--- config.mk ---
export PLATFORM = ihp-sg13g2
export DESIGN_NAME = dmem_dual_lane_arbiter
export DESIGN_NICKNAME = d
export VERILOG_FILES = /design/src/rtl/dmem_arb_pkg.sv /design/src/rtl/dmem_arb_stats.sv /design/src/rtl/dmem_dual_lane_arbiter.sv
export SDC_FILE = /design/constraint.sdc
export NUM_CORES = 1
export LEC_CHECK = 0
export ABC_AREA = 1
export BUFFER_PORTS_ARGS = -buffer_cell sg13g2_buf_2
export CAP_MARGIN = 0
export CORE_ASPECT_RATIO = 0.6
export CORE_MARGIN = 35
export CORE_UTILIZATION = 40
export CTS_CLUSTER_DIAMETER = 80
export DETAILED_ROUTE_END_ITERATION = 8
export GPL_TIMING_DRIVEN = 0
export PLACE_DENSITY = 0.66
export RECOVER_POWER = 100
export SLEW_MARGIN = 5
export SYNTH_ARGS = -nofsm -noshare
export SYNTH_HDL_FRONTEND = slang
export SYNTH_SLANG_ARGS = --single-unit
--- constraint.sdc ---
create_clock -name clk -period 0.9 [get_ports clk]
set_input_delay 0.045 -clock clk [delete_from_list [all_inputs] [get_ports clk]]
set_output_delay 0.045 -clock clk [all_outputs]
set_load 0.05 [all_outputs]
--- src/rtl/dmem_arb_pkg.sv ---
// -----------------------------------------------------------------------------
// dmem_arb_pkg
//   Shared definitions for the dual-lane data-memory arbiter:
//     - state_t   : arbiter FSM encoding (IDLE/L1_WAIT/L2_WAIT/DONE)
//     - AW_DEF    : default address width
//     - DW_DEF    : default data width
//     - CNT_W_DEF : default conflict-counter width
//   Optional feature macro used by the arbiter: DMEM_ARB_STATS_EN
// -----------------------------------------------------------------------------
package dmem_arb_pkg;

  localparam int AW_DEF    = 32;
  localparam int DW_DEF    = 32;
  localparam int CNT_W_DEF = 16;

  typedef enum logic [1:0] {
    ST_IDLE    = 2'd0,
    ST_L1_WAIT = 2'd1,
    ST_L2_WAIT = 2'd2,
    ST_DONE    = 2'd3
  } state_t;

endpackage : dmem_arb_pkg

--- src/rtl/dmem_arb_stats.sv ---
// -----------------------------------------------------------------------------
// dmem_arb_stats
//   Saturating event counter used to count dual-lane (conflict) memory steps.
//   Only instantiated when DMEM_ARB_STATS_EN is defined.
// Ports:
//   clk    in   1      system clock, rising edge
//   reset  in   1      asynchronous, active-low reset (clears the count)
//   i_inc  in   1      count one event this cycle
//   o_cnt  out  CNT_W  current count, sticks at all-ones
// -----------------------------------------------------------------------------
module dmem_arb_stats
  import dmem_arb_pkg::*;
#(
  parameter int CNT_W = CNT_W_DEF
) (
  input  logic             clk,
  input  logic             reset,
  input  logic             i_inc,
  output logic [CNT_W-1:0] o_cnt
);

  localparam logic [CNT_W-1:0] CNT_MAX = {CNT_W{1'b1}};
  localparam logic [CNT_W-1:0] CNT_ONE = {{(CNT_W-1){1'b0}}, 1'b1};

  logic [CNT_W-1:0] r_cnt;
  logic [CNT_W-1:0] w_cnt_next;

  // Hold at all-ones instead of wrapping so a long run never reads as "few".
  always_comb begin
    w_cnt_next = r_cnt;
    if (i_inc && (r_cnt != CNT_MAX)) begin
      w_cnt_next = r_cnt + CNT_ONE;
    end
  end

  always_ff @(posedge clk or negedge reset) begin
    if (!reset) begin
      r_cnt <= '0;
    end else begin
      r_cnt <= w_cnt_next;
    end
  end

  assign o_cnt = r_cnt;

endmodule : dmem_arb_stats

--- src/rtl/dmem_dual_lane_arbiter.sv ---
// -----------------------------------------------------------------------------
// dmem_dual_lane_arbiter
//   Shares one single-ported data memory between the two issue lanes at the
//   EX/MEM stage. Lane 1 is older in program order and is always served first.
//   Each pipeline step performs 0, 1 or 2 memory transactions over a req/ack
//   handshake; a global stall freezes the pipeline latches until all accesses
//   of the step have completed.
//
// Optional feature: define DMEM_ARB_STATS_EN to enable the saturating
//   conflict counter (conflict_cnt). Without it conflict_cnt is tied to 0.
//
// Ports:
//   clk                 in   1      system clock, rising edge
//   reset               in   1      asynchronous, active-low reset
//   l1_req/l1_we        in   1/1    lane 1 access request / write(1) read(0)
//   l1_addr/l1_wdata    in   AW/DW  lane 1 byte address / store data
//   l2_req/l2_we        in   1/1    lane 2 access request / write(1) read(0)
//   l2_addr/l2_wdata    in   AW/DW  lane 2 byte address / store data
//   l1_rdata/l2_rdata   out  DW     per-lane load data, valid in DONE, then held
//   stall               out  1      freeze PC and all pipeline latches
//   mem_req/mem_we      out  1/1    registered memory request / write enable
//   mem_addr/mem_wdata  out  AW/DW  registered memory address / write data
//   mem_ack             in   1      one-cycle completion pulse
//   mem_rdata           in   DW     memory read data, valid with mem_ack
//   conflict_cnt        out  CNT_W  dual-lane step count (stats build only)
// -----------------------------------------------------------------------------
module dmem_dual_lane_arbiter
  import dmem_arb_pkg::*;
#(
  parameter int AW    = AW_DEF,
  parameter int DW    = DW_DEF,
  parameter int CNT_W = CNT_W_DEF
) (
  input  logic             clk,
  input  logic             reset,
  input  logic             l1_req,
  input  logic             l1_we,
  input  logic [AW-1:0]    l1_addr,
  input  logic [DW-1:0]    l1_wdata,
  input  logic             l2_req,
  input  logic             l2_we,
  input  logic [AW-1:0]    l2_addr,
  input  logic [DW-1:0]    l2_wdata,
  output logic [DW-1:0]    l1_rdata,
  output logic [DW-1:0]    l2_rdata,
  output logic             stall,
  output logic             mem_req,
  output logic             mem_we,
  output logic [AW-1:0]    mem_addr,
  output logic [DW-1:0]    mem_wdata,
  input  logic             mem_ack,
  input  logic [DW-1:0]    mem_rdata,
  output logic [CNT_W-1:0] conflict_cnt
);

  // ---------------------------------------------------------------------------
  // State and registered outputs
  // ---------------------------------------------------------------------------
  state_t          r_state;
  logic            r_mem_req;
  logic            r_mem_we;
  logic [AW-1:0]   r_mem_addr;
  logic [DW-1:0]   r_mem_wdata;
  logic [DW-1:0]   r_l1_rdata;
  logic [DW-1:0]   r_l2_rdata;

  // Lane 2 snapshot taken in IDLE when lane 1 goes first; r_l2_pend says the
  // snapshot still has to be issued once lane 1 completes.
  logic            r_l2_pend;
  logic            r_l2_we;
  logic [AW-1:0]   r_l2_addr;
  logic [DW-1:0]   r_l2_wdata;

  state_t          w_state_next;
  logic            w_mem_req_next;
  logic            w_mem_we_next;
  logic [AW-1:0]   w_mem_addr_next;
  logic [DW-1:0]   w_mem_wdata_next;
  logic [DW-1:0]   w_l1_rdata_next;
  logic [DW-1:0]   w_l2_rdata_next;
  logic            w_l2_pend_next;
  logic            w_l2_we_next;
  logic [AW-1:0]   w_l2_addr_next;
  logic [DW-1:0]   w_l2_wdata_next;

  // ---------------------------------------------------------------------------
  // Next-state / next-output logic
  // ---------------------------------------------------------------------------
  always_comb begin
    w_state_next     = r_state;
    w_mem_req_next   = r_mem_req;
    w_mem_we_next    = r_mem_we;
    w_mem_addr_next  = r_mem_addr;
    w_mem_wdata_next = r_mem_wdata;
    w_l1_rdata_next  = r_l1_rdata;
    w_l2_rdata_next  = r_l2_rdata;
    w_l2_pend_next   = r_l2_pend;
    w_l2_we_next     = r_l2_we;
    w_l2_addr_next   = r_l2_addr;
    w_l2_wdata_next  = r_l2_wdata;

    unique case (r_state)
      ST_IDLE: begin
        if (l1_req) begin
          // Lane 1 goes out now; lane 2 is frozen here so that the stalled
          // EX/MEM contents and the issued request can never disagree.
          w_state_next     = ST_L1_WAIT;
          w_mem_req_next   = 1'b1;
          w_mem_we_next    = l1_we;
          w_mem_addr_next  = l1_addr;
          w_mem_wdata_next = l1_wdata;
          w_l2_pend_next   = l2_req;
          w_l2_we_next     = l2_we;
          w_l2_addr_next   = l2_addr;
          w_l2_wdata_next  = l2_wdata;
        end else if (l2_req) begin
          // Lane 2 alone: issue directly, nothing left pending.
          w_state_next     = ST_L2_WAIT;
          w_mem_req_next   = 1'b1;
          w_mem_we_next    = l2_we;
          w_mem_addr_next  = l2_addr;
          w_mem_wdata_next = l2_wdata;
          w_l2_pend_next   = 1'b0;
        end
      end

      ST_L1_WAIT: begin
        if (mem_ack) begin
          w_mem_req_next = 1'b0;
          if (!r_mem_we) begin
            w_l1_rdata_next = mem_rdata;
          end
          if (r_l2_pend) begin
            // Load the lane 2 command now but keep mem_req low for one
            // cycle; L2_WAIT raises it on its first cycle.
            w_state_next     = ST_L2_WAIT;
            w_mem_we_next    = r_l2_we;
            w_mem_addr_next  = r_l2_addr;
            w_mem_wdata_next = r_l2_wdata;
            w_l2_pend_next   = 1'b0;
          end else begin
            w_state_next = ST_DONE;
          end
        end
      end

      ST_L2_WAIT: begin
        if (!r_mem_req) begin
          // Gap cycle after lane 1; an ack here belongs to nothing.
          w_mem_req_next = 1'b1;
        end else if (mem_ack) begin
          w_mem_req_next = 1'b0;
          if (!r_mem_we) begin
            w_l2_rdata_next = mem_rdata;
          end
          w_state_next = ST_DONE;
        end
      end

      ST_DONE: begin
        // Pipeline latches advance this cycle; lane inputs are stale.
        w_state_next = ST_IDLE;
      end

      default: begin
        w_state_next   = ST_IDLE;
        w_mem_req_next = 1'b0;
      end
    endcase
  end

  // ---------------------------------------------------------------------------
  // Registers
  // ---------------------------------------------------------------------------
  always_ff @(posedge clk or negedge reset) begin
    if (!reset) begin
      r_state     <= ST_IDLE;
      r_mem_req   <= 1'b0;
      r_mem_we    <= 1'b0;
      r_mem_addr  <= '0;
      r_mem_wdata <= '0;
      r_l1_rdata  <= '0;
      r_l2_rdata  <= '0;
      r_l2_pend   <= 1'b0;
      r_l2_we     <= 1'b0;
      r_l2_addr   <= '0;
      r_l2_wdata  <= '0;
    end else begin
      r_state     <= w_state_next;
      r_mem_req   <= w_mem_req_next;
      r_mem_we    <= w_mem_we_next;
      r_mem_addr  <= w_mem_addr_next;
      r_mem_wdata <= w_mem_wdata_next;
      r_l1_rdata  <= w_l1_rdata_next;
      r_l2_rdata  <= w_l2_rdata_next;
      r_l2_pend   <= w_l2_pend_next;
      r_l2_we     <= w_l2_we_next;
      r_l2_addr   <= w_l2_addr_next;
      r_l2_wdata  <= w_l2_wdata_next;
    end
  end

  // ---------------------------------------------------------------------------
  // Outputs
  // ---------------------------------------------------------------------------
  logic w_stall_raw;

  // The IDLE term must be combinational: the pipeline has to freeze in the
  // very cycle the request appears, before any register can react.
  assign w_stall_raw = ((r_state == ST_IDLE) && (l1_req || l2_req)) ||
                       (r_state == ST_L1_WAIT) ||
                       (r_state == ST_L2_WAIT);

  // Gate with reset so requests present during reset do not freeze the pipe.
  assign stall     = reset && w_stall_raw;
  assign mem_req   = r_mem_req;
  assign mem_we    = r_mem_we;
  assign mem_addr  = r_mem_addr;
  assign mem_wdata = r_mem_wdata;
  assign l1_rdata  = r_l1_rdata;
  assign l2_rdata  = r_l2_rdata;

  // ---------------------------------------------------------------------------
  // Optional conflict statistics
  // ---------------------------------------------------------------------------
`ifdef DMEM_ARB_STATS_EN
  logic w_conflict_inc;

  // Counts IDLE->L1_WAIT steps that also carry a lane 2 access.
  assign w_conflict_inc = (r_state == ST_IDLE) && l1_req && l2_req;

  dmem_arb_stats #(
    .CNT_W (CNT_W)
  ) u_stats (
    .clk   (clk),
    .reset (reset),
    .i_inc (w_conflict_inc),
    .o_cnt (conflict_cnt)
  );
`else
  assign conflict_cnt = '0;
`endif

endmodule : dmem_dual_lane_arbiter

Word level (Yosys, flattened, before mapping). Cells that the tools add are included.

RAM bits: 0. Memories: 0. Memory bits (read-only): 0. Register bits after elaboration: 198. Word-level logic and storage cells: 66. Latch bits: 0.

Order comparisons: 0. Reduce and logical (&&, ||, !) cells: 15. Muxes and demuxes: 31. Equality and inequality tests: 8. Multipliers: 0. $add $sub $neg: 0. Divide/modulo/power cells: 0. Bitwise gates (word level): 1. Shift-type cells: 0.

Operators by type and width (number): 32-bit two-way mux (8); 32-bit one-hot mux with 2 select lines (2); 1-bit two-way mux (12); 4-bit AND reduction (3); 2-bit two-way mux (5); 3-bit AND reduction (3); 2-bit inequality test, second input constant (4); 2-bit one-hot mux with 4 select lines (1); 2-bit == test, second input constant (2); 1-bit one-hot mux with 2 select lines (2); 1-bit logical OR (3); 3-bit inequality test, second input constant (1); 1-bit one-hot mux with 3 select lines (1); 3-bit nonzero test (1); 2-bit by 1-bit == test with 1-bit output, second input constant (1); 1-bit logical AND (2); 2-bit logical NOT (1); 2-bit AND reduction (1); 2-bit nonzero test (1); 1-bit NOT (1).

Depth between registers and ports, before layout. Gate-level depths: netlist of the first run.

Word-level depth: 5. Depth in mapped cells: 10. Mapped depth without buffers: 7.

Least setup slack after synthesis of the first run. No wires, ideal clock.

Path kind: register -> register. Start point: register r_mem_req (netlist: mem_req). End point: register r_l2_rdata[10] (netlist: l2_rdata[10]). Arrival time: 0.814 ns. Stages on the path, launching flop included: 7. Period minus slack after synthesis: 0.942 ns. Setup time: 0.128 ns. Slack: -0.042 ns. Cells stage by stage: dfrbpq_1 > nand2_1 > inv_1 > nand3b_1 > buf_4 > buf_2 > o21ai_1.

Word-level cells in the longest chain between the ends: 1.

RTL lines: start, declared (RTL line dmem_dual_lane_arbiter.sv:60) `logic r_mem_req;`; start signal, assigned (RTL line dmem_dual_lane_arbiter.sv:190) `r_mem_req <= w_mem_req_next;`; 4-bit AND reduction (no line); end signal, assigned (RTL line dmem_dual_lane_arbiter.sv:195) `r_l2_rdata <= w_l2_rdata_next;`; end, declared (RTL line dmem_dual_lane_arbiter.sv:65) `logic [DW-1:0] r_l2_rdata;`.

No other way between the ends. A chain may end at the register's enable or synchronous reset.

Worst setup path after layout of the first run.
Start point: register r_state[1]. End point: register r_mem_addr[11] (netlist: mem_addr[11]).

Word-level cells in the longest chain between the ends: 3. Elaborated cells between the ends (all ways): 8.

RTL lines: start, declared (RTL line dmem_dual_lane_arbiter.sv:59) `state_t r_state;`; start signal, assigned (RTL line dmem_dual_lane_arbiter.sv:189) `r_state <= w_state_next;`; 2-bit by 1-bit == test with 1-bit output / 2-bit logical NOT (equally long branches) (RTL line dmem_dual_lane_arbiter.sv:102) `unique case (r_state)`; 2-bit inequality test (no line), or another cell as far along; 4-bit AND reduction (no line); end signal, assigned (RTL line dmem_dual_lane_arbiter.sv:192) `r_mem_addr <= w_mem_addr_next;`; end, declared (RTL line dmem_dual_lane_arbiter.sv:62) `logic [AW-1:0] r_mem_addr;`.

Several ways; a longest one is shown, not always the timed one.

==> flow_metrics.tcl, run 1 <==
set metrics [dict create \
    numCtsBuffers 49 \
    clk_latency_ns 0.38 \
    syn_avg_cell_area_um2 15.93 \
    seqCellArea_um2 9705 \
    vdd_ir_drop_max_v 0.04772 \
    fin_crit_sh_pct 127.9 \
    power.leakage_nw 1215 \
    crit_type "flip-flop to flip-flop" \
    slew_violations 0 \
    grt_pass1_vias 10250 \
    yosysTopAreaCell "dfrbpq_1" \
    synth-main-ff-cell "dfrbpq_1" \
    die_y_um 234.6 \
    ys_warn_count 1 \
    synthTopCellsByCount "609 x nand2_1, 198 x dfrbpq_1, 67 x o21ai_1" \
    die_w_um 344.3 \
    worst_slew_pin_slew_ns 0.2791 \
    cts_buffer_depth 3 \
    port_buffers 296 \
    status "finished with violations" \
    fin_ws_ns -0.2515 \
    vias_per_cell 5.275 \
    dr_wl_metal3_mm 24.75 \
    start_util_pct 41.49 \
    p_sw_w 0.01538 \
    wl_mm 57.55 \
    fin_skew_ns 0.009917 \
    max_freq_ghz 0.8684 \
    cts_htree_levels 5 \
    dp_slack_ns -0.9207 \
    clock_sinks 198 \
    vias 9559 \
    grt_max_degree 17 \
    cellPowerDensity_nw_per_um2 1657 \
    setup_viol 207 \
    cts.clk_slew.worst_paths_ns 0.03 \
    power_frac_seq_pct 39.3 \
    worst_setup_path_start_kind "flip-flop" \
    drive_gt1_share_pct 36.98 \
    drv_fanout 1 \
    gp_congestion 0.5680 \
    cts_tree "built" \
    synth.top_cells.by_area "dfrbpq_1 54%, nand2_1 24%, mux2_1 6.5%, o21ai_1 3.4%, nand2_2 3.3%" \
    power_frac_comb_pct 44.0 \
    antenna_cells 0 \
    synth.top_cell.area_share_pct 53.73 \
    rsz0062_at_grt "yes" \
    hold_ws_ns 0.01424 \
    finalNetCount 1974 \
    hold_path.class "input port to flip-flop" \
    ioPinCount 314 \
    dr.pass1.iters 5 \
    wl_metal4_mm 1.602 \
    drtAntennaViolNets 0 \
    dp.cells 1542 \
    drt_iter0_drc 389 \
    tap_cells 0 \
    violations "max-fanout violations, negative setup slack" \
    netlist_area_um2 18050 \
    p_int_w 0.03324 \
    fillers 1989 \
    endpoint_kind "flip-flop" \
    hpwl_mm 43.14 \
    maxCapViolations 0 \
    multiInputGateArea_um2 7383 \
    coreArea_um2 43510 \
    synth_seq_cells 198 \
    drc 0 \
    clock_power_share_pct 16.7 \
    grtUsageTotal_pct 9.053 \
    area_delta_synth_final_pct 62.55 \
    fin_cells 1812 \
    critPathRequiredTime_ns 1.16 \
    postLayoutCellArea_um2 29340 \
    dieArea_um2 80740 \
    worst-endpoint-arrival_ns 1.41 \
    min_period_ns 1.152 \
    synth_cell_types 22 \
    ys_seq_area_share_pct 53.73 \
    cts_root_buf "buf_8" \
    overflow 0 \
    grt_pass1_wl_mm 82.38 \
    routedLengthmetal2_mm 31.20 \
    antenna_found_initial 0 \
    rows 42 \
    crit_path_max_fanout 8 \
    relSlewSlack_pct 88.87 \
    swShare_pct 31.64 \
    yosysMostFrequentCell "nand2_1" \
    hold_viol_final 0 \
    wl_per_cell_um 31.76 \
    dpl_cell_area_um2 21570 \
    synth_cells 1133 \
]
==> final cells by class <==
cell class | instances | share of cell area [%]
timing repair buffer | 611 | 28.91
multi-input combinational | 810 | 25.16
sequential | 198 | 33.08
tie | 16 | 0.3957
inverter | 42 | 0.8286
clock inverter | 6 | 0.1113
buffer | 79 | 6.369
clock buffer | 50 | 5.151
==> sequential cells by signal, indices dropped and copies added, names as in the netlist <==
name,count
r_l2_we,1
mem_wdata,32
r_l2_wdata,32
mem_we,1
mem_req,1
l2_rdata,32
mem_addr,32
r_l2_addr,32
l1_rdata,32
r_l2_pend,1
r_state,2
==> per-stage QoR <==
stage	power [W]	utilization, %	TNS, ns
finish	0.04862	67.43	-33.22
global route	0.05068	67.43	-46.08
CTS	0.04782	66.24	-25.45
detailed placement	0.03451	49.57	-152.00
global placement	0.03374	47.93	-392.12
floorplan	0.02917	-	-0.2935
==> critical path, stage by stage (launching register included) <==
cell and delay, ns:
dfrbpq_2 0.21, nor2_2 0.10, nand2_2 0.10, buf_1 0.09
a21oi_2 0.09, buf_8 0.10, buf_16 0.09, buf_16 0.08
buf_16 0.07, nand2_2 0.06, nand2_2 0.04
==> cell usage in the layout (no fill, tap or decap), drive strengths merged <==
cell         synthesis  layout
mux2                65      65
tielo                1      16
nand3                4       4
dfrbpq             198     198
buf                 82     583
nand3b               2       2
dlygate4sd3          0     157
nor2                 4       4
a21oi                1       1
nand2              664     664
inv                 42      48
nor3                 1       1
nor2b                1       1
nand2b               1       1
o21ai               67      67
==> cell families after synthesis <==
| logic type | after synthesis | synth area share (%) |
|---|---|---|
| buf+inv | 124 | 7.750 |
| mux | 65 | 6.533 |
| compound gates | 68 | 3.448 |
| other cells | 1 | 0.04021 |
| flops | 198 | 53.73 |
| simple gates | 677 | 28.50 |
==> worst paths after layout <==
path                                     startpoint                       end  depth (start not counted)  slack [ns]
max in group asynchronous                     reset   l1_rdata[1]$_DFFE_PN0P_                          6       -0.11
min in group asynchronous                     reset    r_state[1]$_DFFE_PN0P_                          2        0.05
min                                     l1_addr[25]  mem_addr[25]$_DFFE_PN0P_                          7        0.01
min reg2reg                l1_rdata[25]$_DFFE_PN0P_  l1_rdata[25]$_DFFE_PN0P_                          2        0.28
max                          r_state[1]$_DFFE_PN0P_  mem_addr[11]$_DFFE_PN0P_                         10       -0.25
max reg2reg                  r_state[1]$_DFFE_PN0P_  mem_addr[11]$_DFFE_PN0P_                         10       -0.25
==> power groups by stage <==
stage | logic, W | clock network (W) | registers [W]
2_1_floorplan | 0.00631 | 0 | 0.0229
3_3_place_gp | 0.0147 | 0 | 0.0191
5_1_grt | 0.0227 | 0.00856 | 0.0194
4_1_cts | 0.0206 | 0.00818 | 0.0191
3_5_place_dp | 0.0154 | 0 | 0.0191
6_report | 0.0214 | 0.00812 | 0.0191
==> what timing repair did <==
| action | 4_1_cts | 5_1_grt |
|---|---|---|
| pin swaps | 42 | 30 |
| setup buffers | 64 | 11 |
| resized for setup | 326 | 79 |
| endpoints found under the setup margin | 213 | 199 |
| gates cloned | 0 | 0 |
| hold buffers | 157 | 0 |
| endpoints found under the hold margin | 191 | 0 |
==> layer usage <==
layer | share of wire, % | GRT usage (%)
Metal2 | 54 | 22.13
Metal3 | 43 | 14.51
Metal4 | 2.8 | 0.3497
Metal5 | 0.0017 | 0
No activity file was read; power rests on OpenSTA's default activity.
==> run 2, diff against run 1 <==
PLACE_DENSITY = 0.67   (was 0.66)
==> flow_metrics.tcl, run 2 (synthesis gave the netlist of run 1 again) <==
set metrics [dict create \
    status "finished with violations" \
    violations "max-fanout violations, negative setup slack" \
    hold_viol_final 0 \
    ioPinCount 314 \
    critPathSlowestCell "dfrbpq_2" \
    clk_latency_ns 0.38 \
    power_w 0.04940 \
    cts_tree "built" \
    grt_max_degree 17 \
    vias_per_cell 5.298 \
    overflow 0 \
    grt_util_metal2_pct 22.53 \
    fin_crit_sh_pct 127.4 \
    ff2ff_setup_slack_ns -0.25 \
    utilization_pct 68.23 \
    final_common_cell "nand2_1" \
    crit_path_max_fanout 7 \
    finalNetCount 1983 \
    antenna_found_initial 0 \
    die_y_um 234.6 \
    antenna_cells 0 \
    grtUsagemetal3_pct 14.46 \
    gp_congestion 0.5799 \
    critPathRequiredTime_ns 1.16 \
    min_path_cells 7 \
    cts_root_buf "buf_8" \
    wl_per_cell_um 31.99 \
    routedLengthmetal2_mm 32.15 \
    hold_path.class "input port to flip-flop" \
    wl_metal4_mm 1.182 \
    port_buffers 296 \
    dpl_cell_area_um2 21580 \
    numCtsBuffers 49 \
    fin_ws_ns -0.2467 \
    tap_cells 0 \
    min_period_ns 1.147 \
    dieArea_um2 80740 \
    cellPowerDensity_nw_per_um2 1664 \
    fin_skew_ns 0.007380 \
    grt_pass1_wl_mm 82.78 \
    cp_cell_sequence "inv_4 > nor2_2 > buf_8 > nand2_2 > inv_2 > a21oi_2 > buf_8 > buf_16 > buf_16 > buf_16 > nand2_2 > nand2_2" \
    drt_iter0_drc 437 \
    dr.pass1.iters 4 \
    critical-path-max-stage-delay_ns 0.22 \
    worst_setup_path_start_kind "flip-flop" \
    endpoint_kind "flip-flop" \
    relSlewSlack_pct 88.65 \
    postLayoutCellArea_um2 29690 \
    cts.clk_slew.worst_paths_ns 0.03 \
    wl_mm 58.25 \
    holdCritStartpoint "l1_wdata[1]" \
    hold_end "mem_wdata[1]$_DFFE_PN0P_" \
    maxCapViolations 0 \
    fin_tns_setup_ns -32.72 \
    cts_buffer_depth 3 \
    start_util_pct 41.49 \
    drc 0 \
    worst_slew_pin_slew_ns 0.2845 \
    clock_sinks 198 \
    reg2reg_depth 12 \
    grtUsageTotal_pct 9.122 \
    slew_violations 0 \
    drive_gt1_share_pct 37.67 \
    layout_common_cells "485 x nand2_1, 315 x buf_2, 194 x dfrbpq_1, 179 x nand2_2, 157 x dlygate4sd3_1" \
    rows 42 \
    die_w_um 344.3 \
    use_metal4_pct 0.3132 \
    power.leakage_nw 1203 \
    setup_viol 198 \
    reg2reg_from "r_state[0]$_DFFE_PN0P_" \
    area_delta_synth_final_pct 64.46 \
    vias 9647 \
    grt_pass1_vias 10350 \
    worst-endpoint-arrival_ns 1.41 \
    rsz0062_at_grt "yes" \
    r2r-end "mem_addr[4]$_DFFE_PN0P_" \
    hpwl_mm 43.14 \
    top_usage_layer "Metal2" \
    crit_type "flip-flop to flip-flop" \
    dp_slack_ns -0.9396 \
    cts_htree_levels 5 \
    max_freq_ghz 0.8721 \
    vdd_ir_drop_max_v 0.06435 \
    drtAntennaViolNets 0 \
    dr_wl_metal3_mm 24.91 \
    coreArea_um2 43510 \
    drv_fanout 1 \
]
==> run 2: worst max-delay path by stage <==
stage | start | to | slack, ns
2_1_floorplan | r_state[1]$_DFFE_PN0P_ | mem_we$_DFFE_PN0P_ | -0.01
3_3_place_gp | reset | mem_wdata[9]$_DFFE_PN0P_ | -2.00
3_5_place_dp | r_state[0]$_DFFE_PN0P_ | mem_addr[26]$_DFFE_PN0P_ | -0.94
4_1_cts | r_state[1]$_DFFE_PN0P_ | stall | -0.22
5_1_grt | r_state[0]$_DFFE_PN0P_ | mem_addr[21]$_DFFE_PN0P_ | -0.32
6_report | r_state[0]$_DFFE_PN0P_ | mem_addr[4]$_DFFE_PN0P_ | -0.25
==> run 2: repair_timing <==
action	4_1_cts	5_1_grt
hold endpoints to repair	194	0
pin swaps	34	49
setup buffers	81	16
gates resized for setup	331	115
hold buffers	157	0
setup endpoints to repair	191	205
==> run 2: area by class of cell <==
class / instances / area [um^2]
multi-input cells: 810 / 7405
clock inverters: 6 / 32.66
flip-flops and latches: 198 / 9707
inverters: 42 / 243.1
plain buffers: 77 / 1858
fillers: 1946 / 13830
tie cells: 16 / 116.1
repair buffers: 622 / 8814
clock buffers: 50 / 1511
==> run 2: routing by layer <==
layer	vias up	share of wire (%)
Metal2	4450	55
Metal4	0	2.0
Metal1	5021	-
Metal5	-	0
Metal3	176	43
==> run 2: per-stage QoR <==
stage / std cells / hold slack, ns
floorplan: 1148 / 0.1420
global placement: 1444 / 0.2388
detailed placement: 1544 / 0.2413
CTS: 1827 / 0.00008593
global route: 1821 / 0.03017
finish: 1821 / 0.02469
==> run 2: power breakdown <==
| part | total (W) | switching [W] | internal (W) |
|---|---|---|---|
| combinational | 0.0222 | 0.0113 | 0.0109 |
| clock | 0.00809 | 0.00278 | 0.00531 |
| sequential | 0.0192 | 0.00153 | 0.0176 |
==> run 2: worst max-delay path: cells and delay by family, from the launching register on <==
family / cells / cell delay, ns
and+or+nand+nor: 4 / 0.24
DFF: 1 / 0.22
buffers and inverters: 7 / 0.51
AOI/OAI and AO/OA: 1 / 0.05
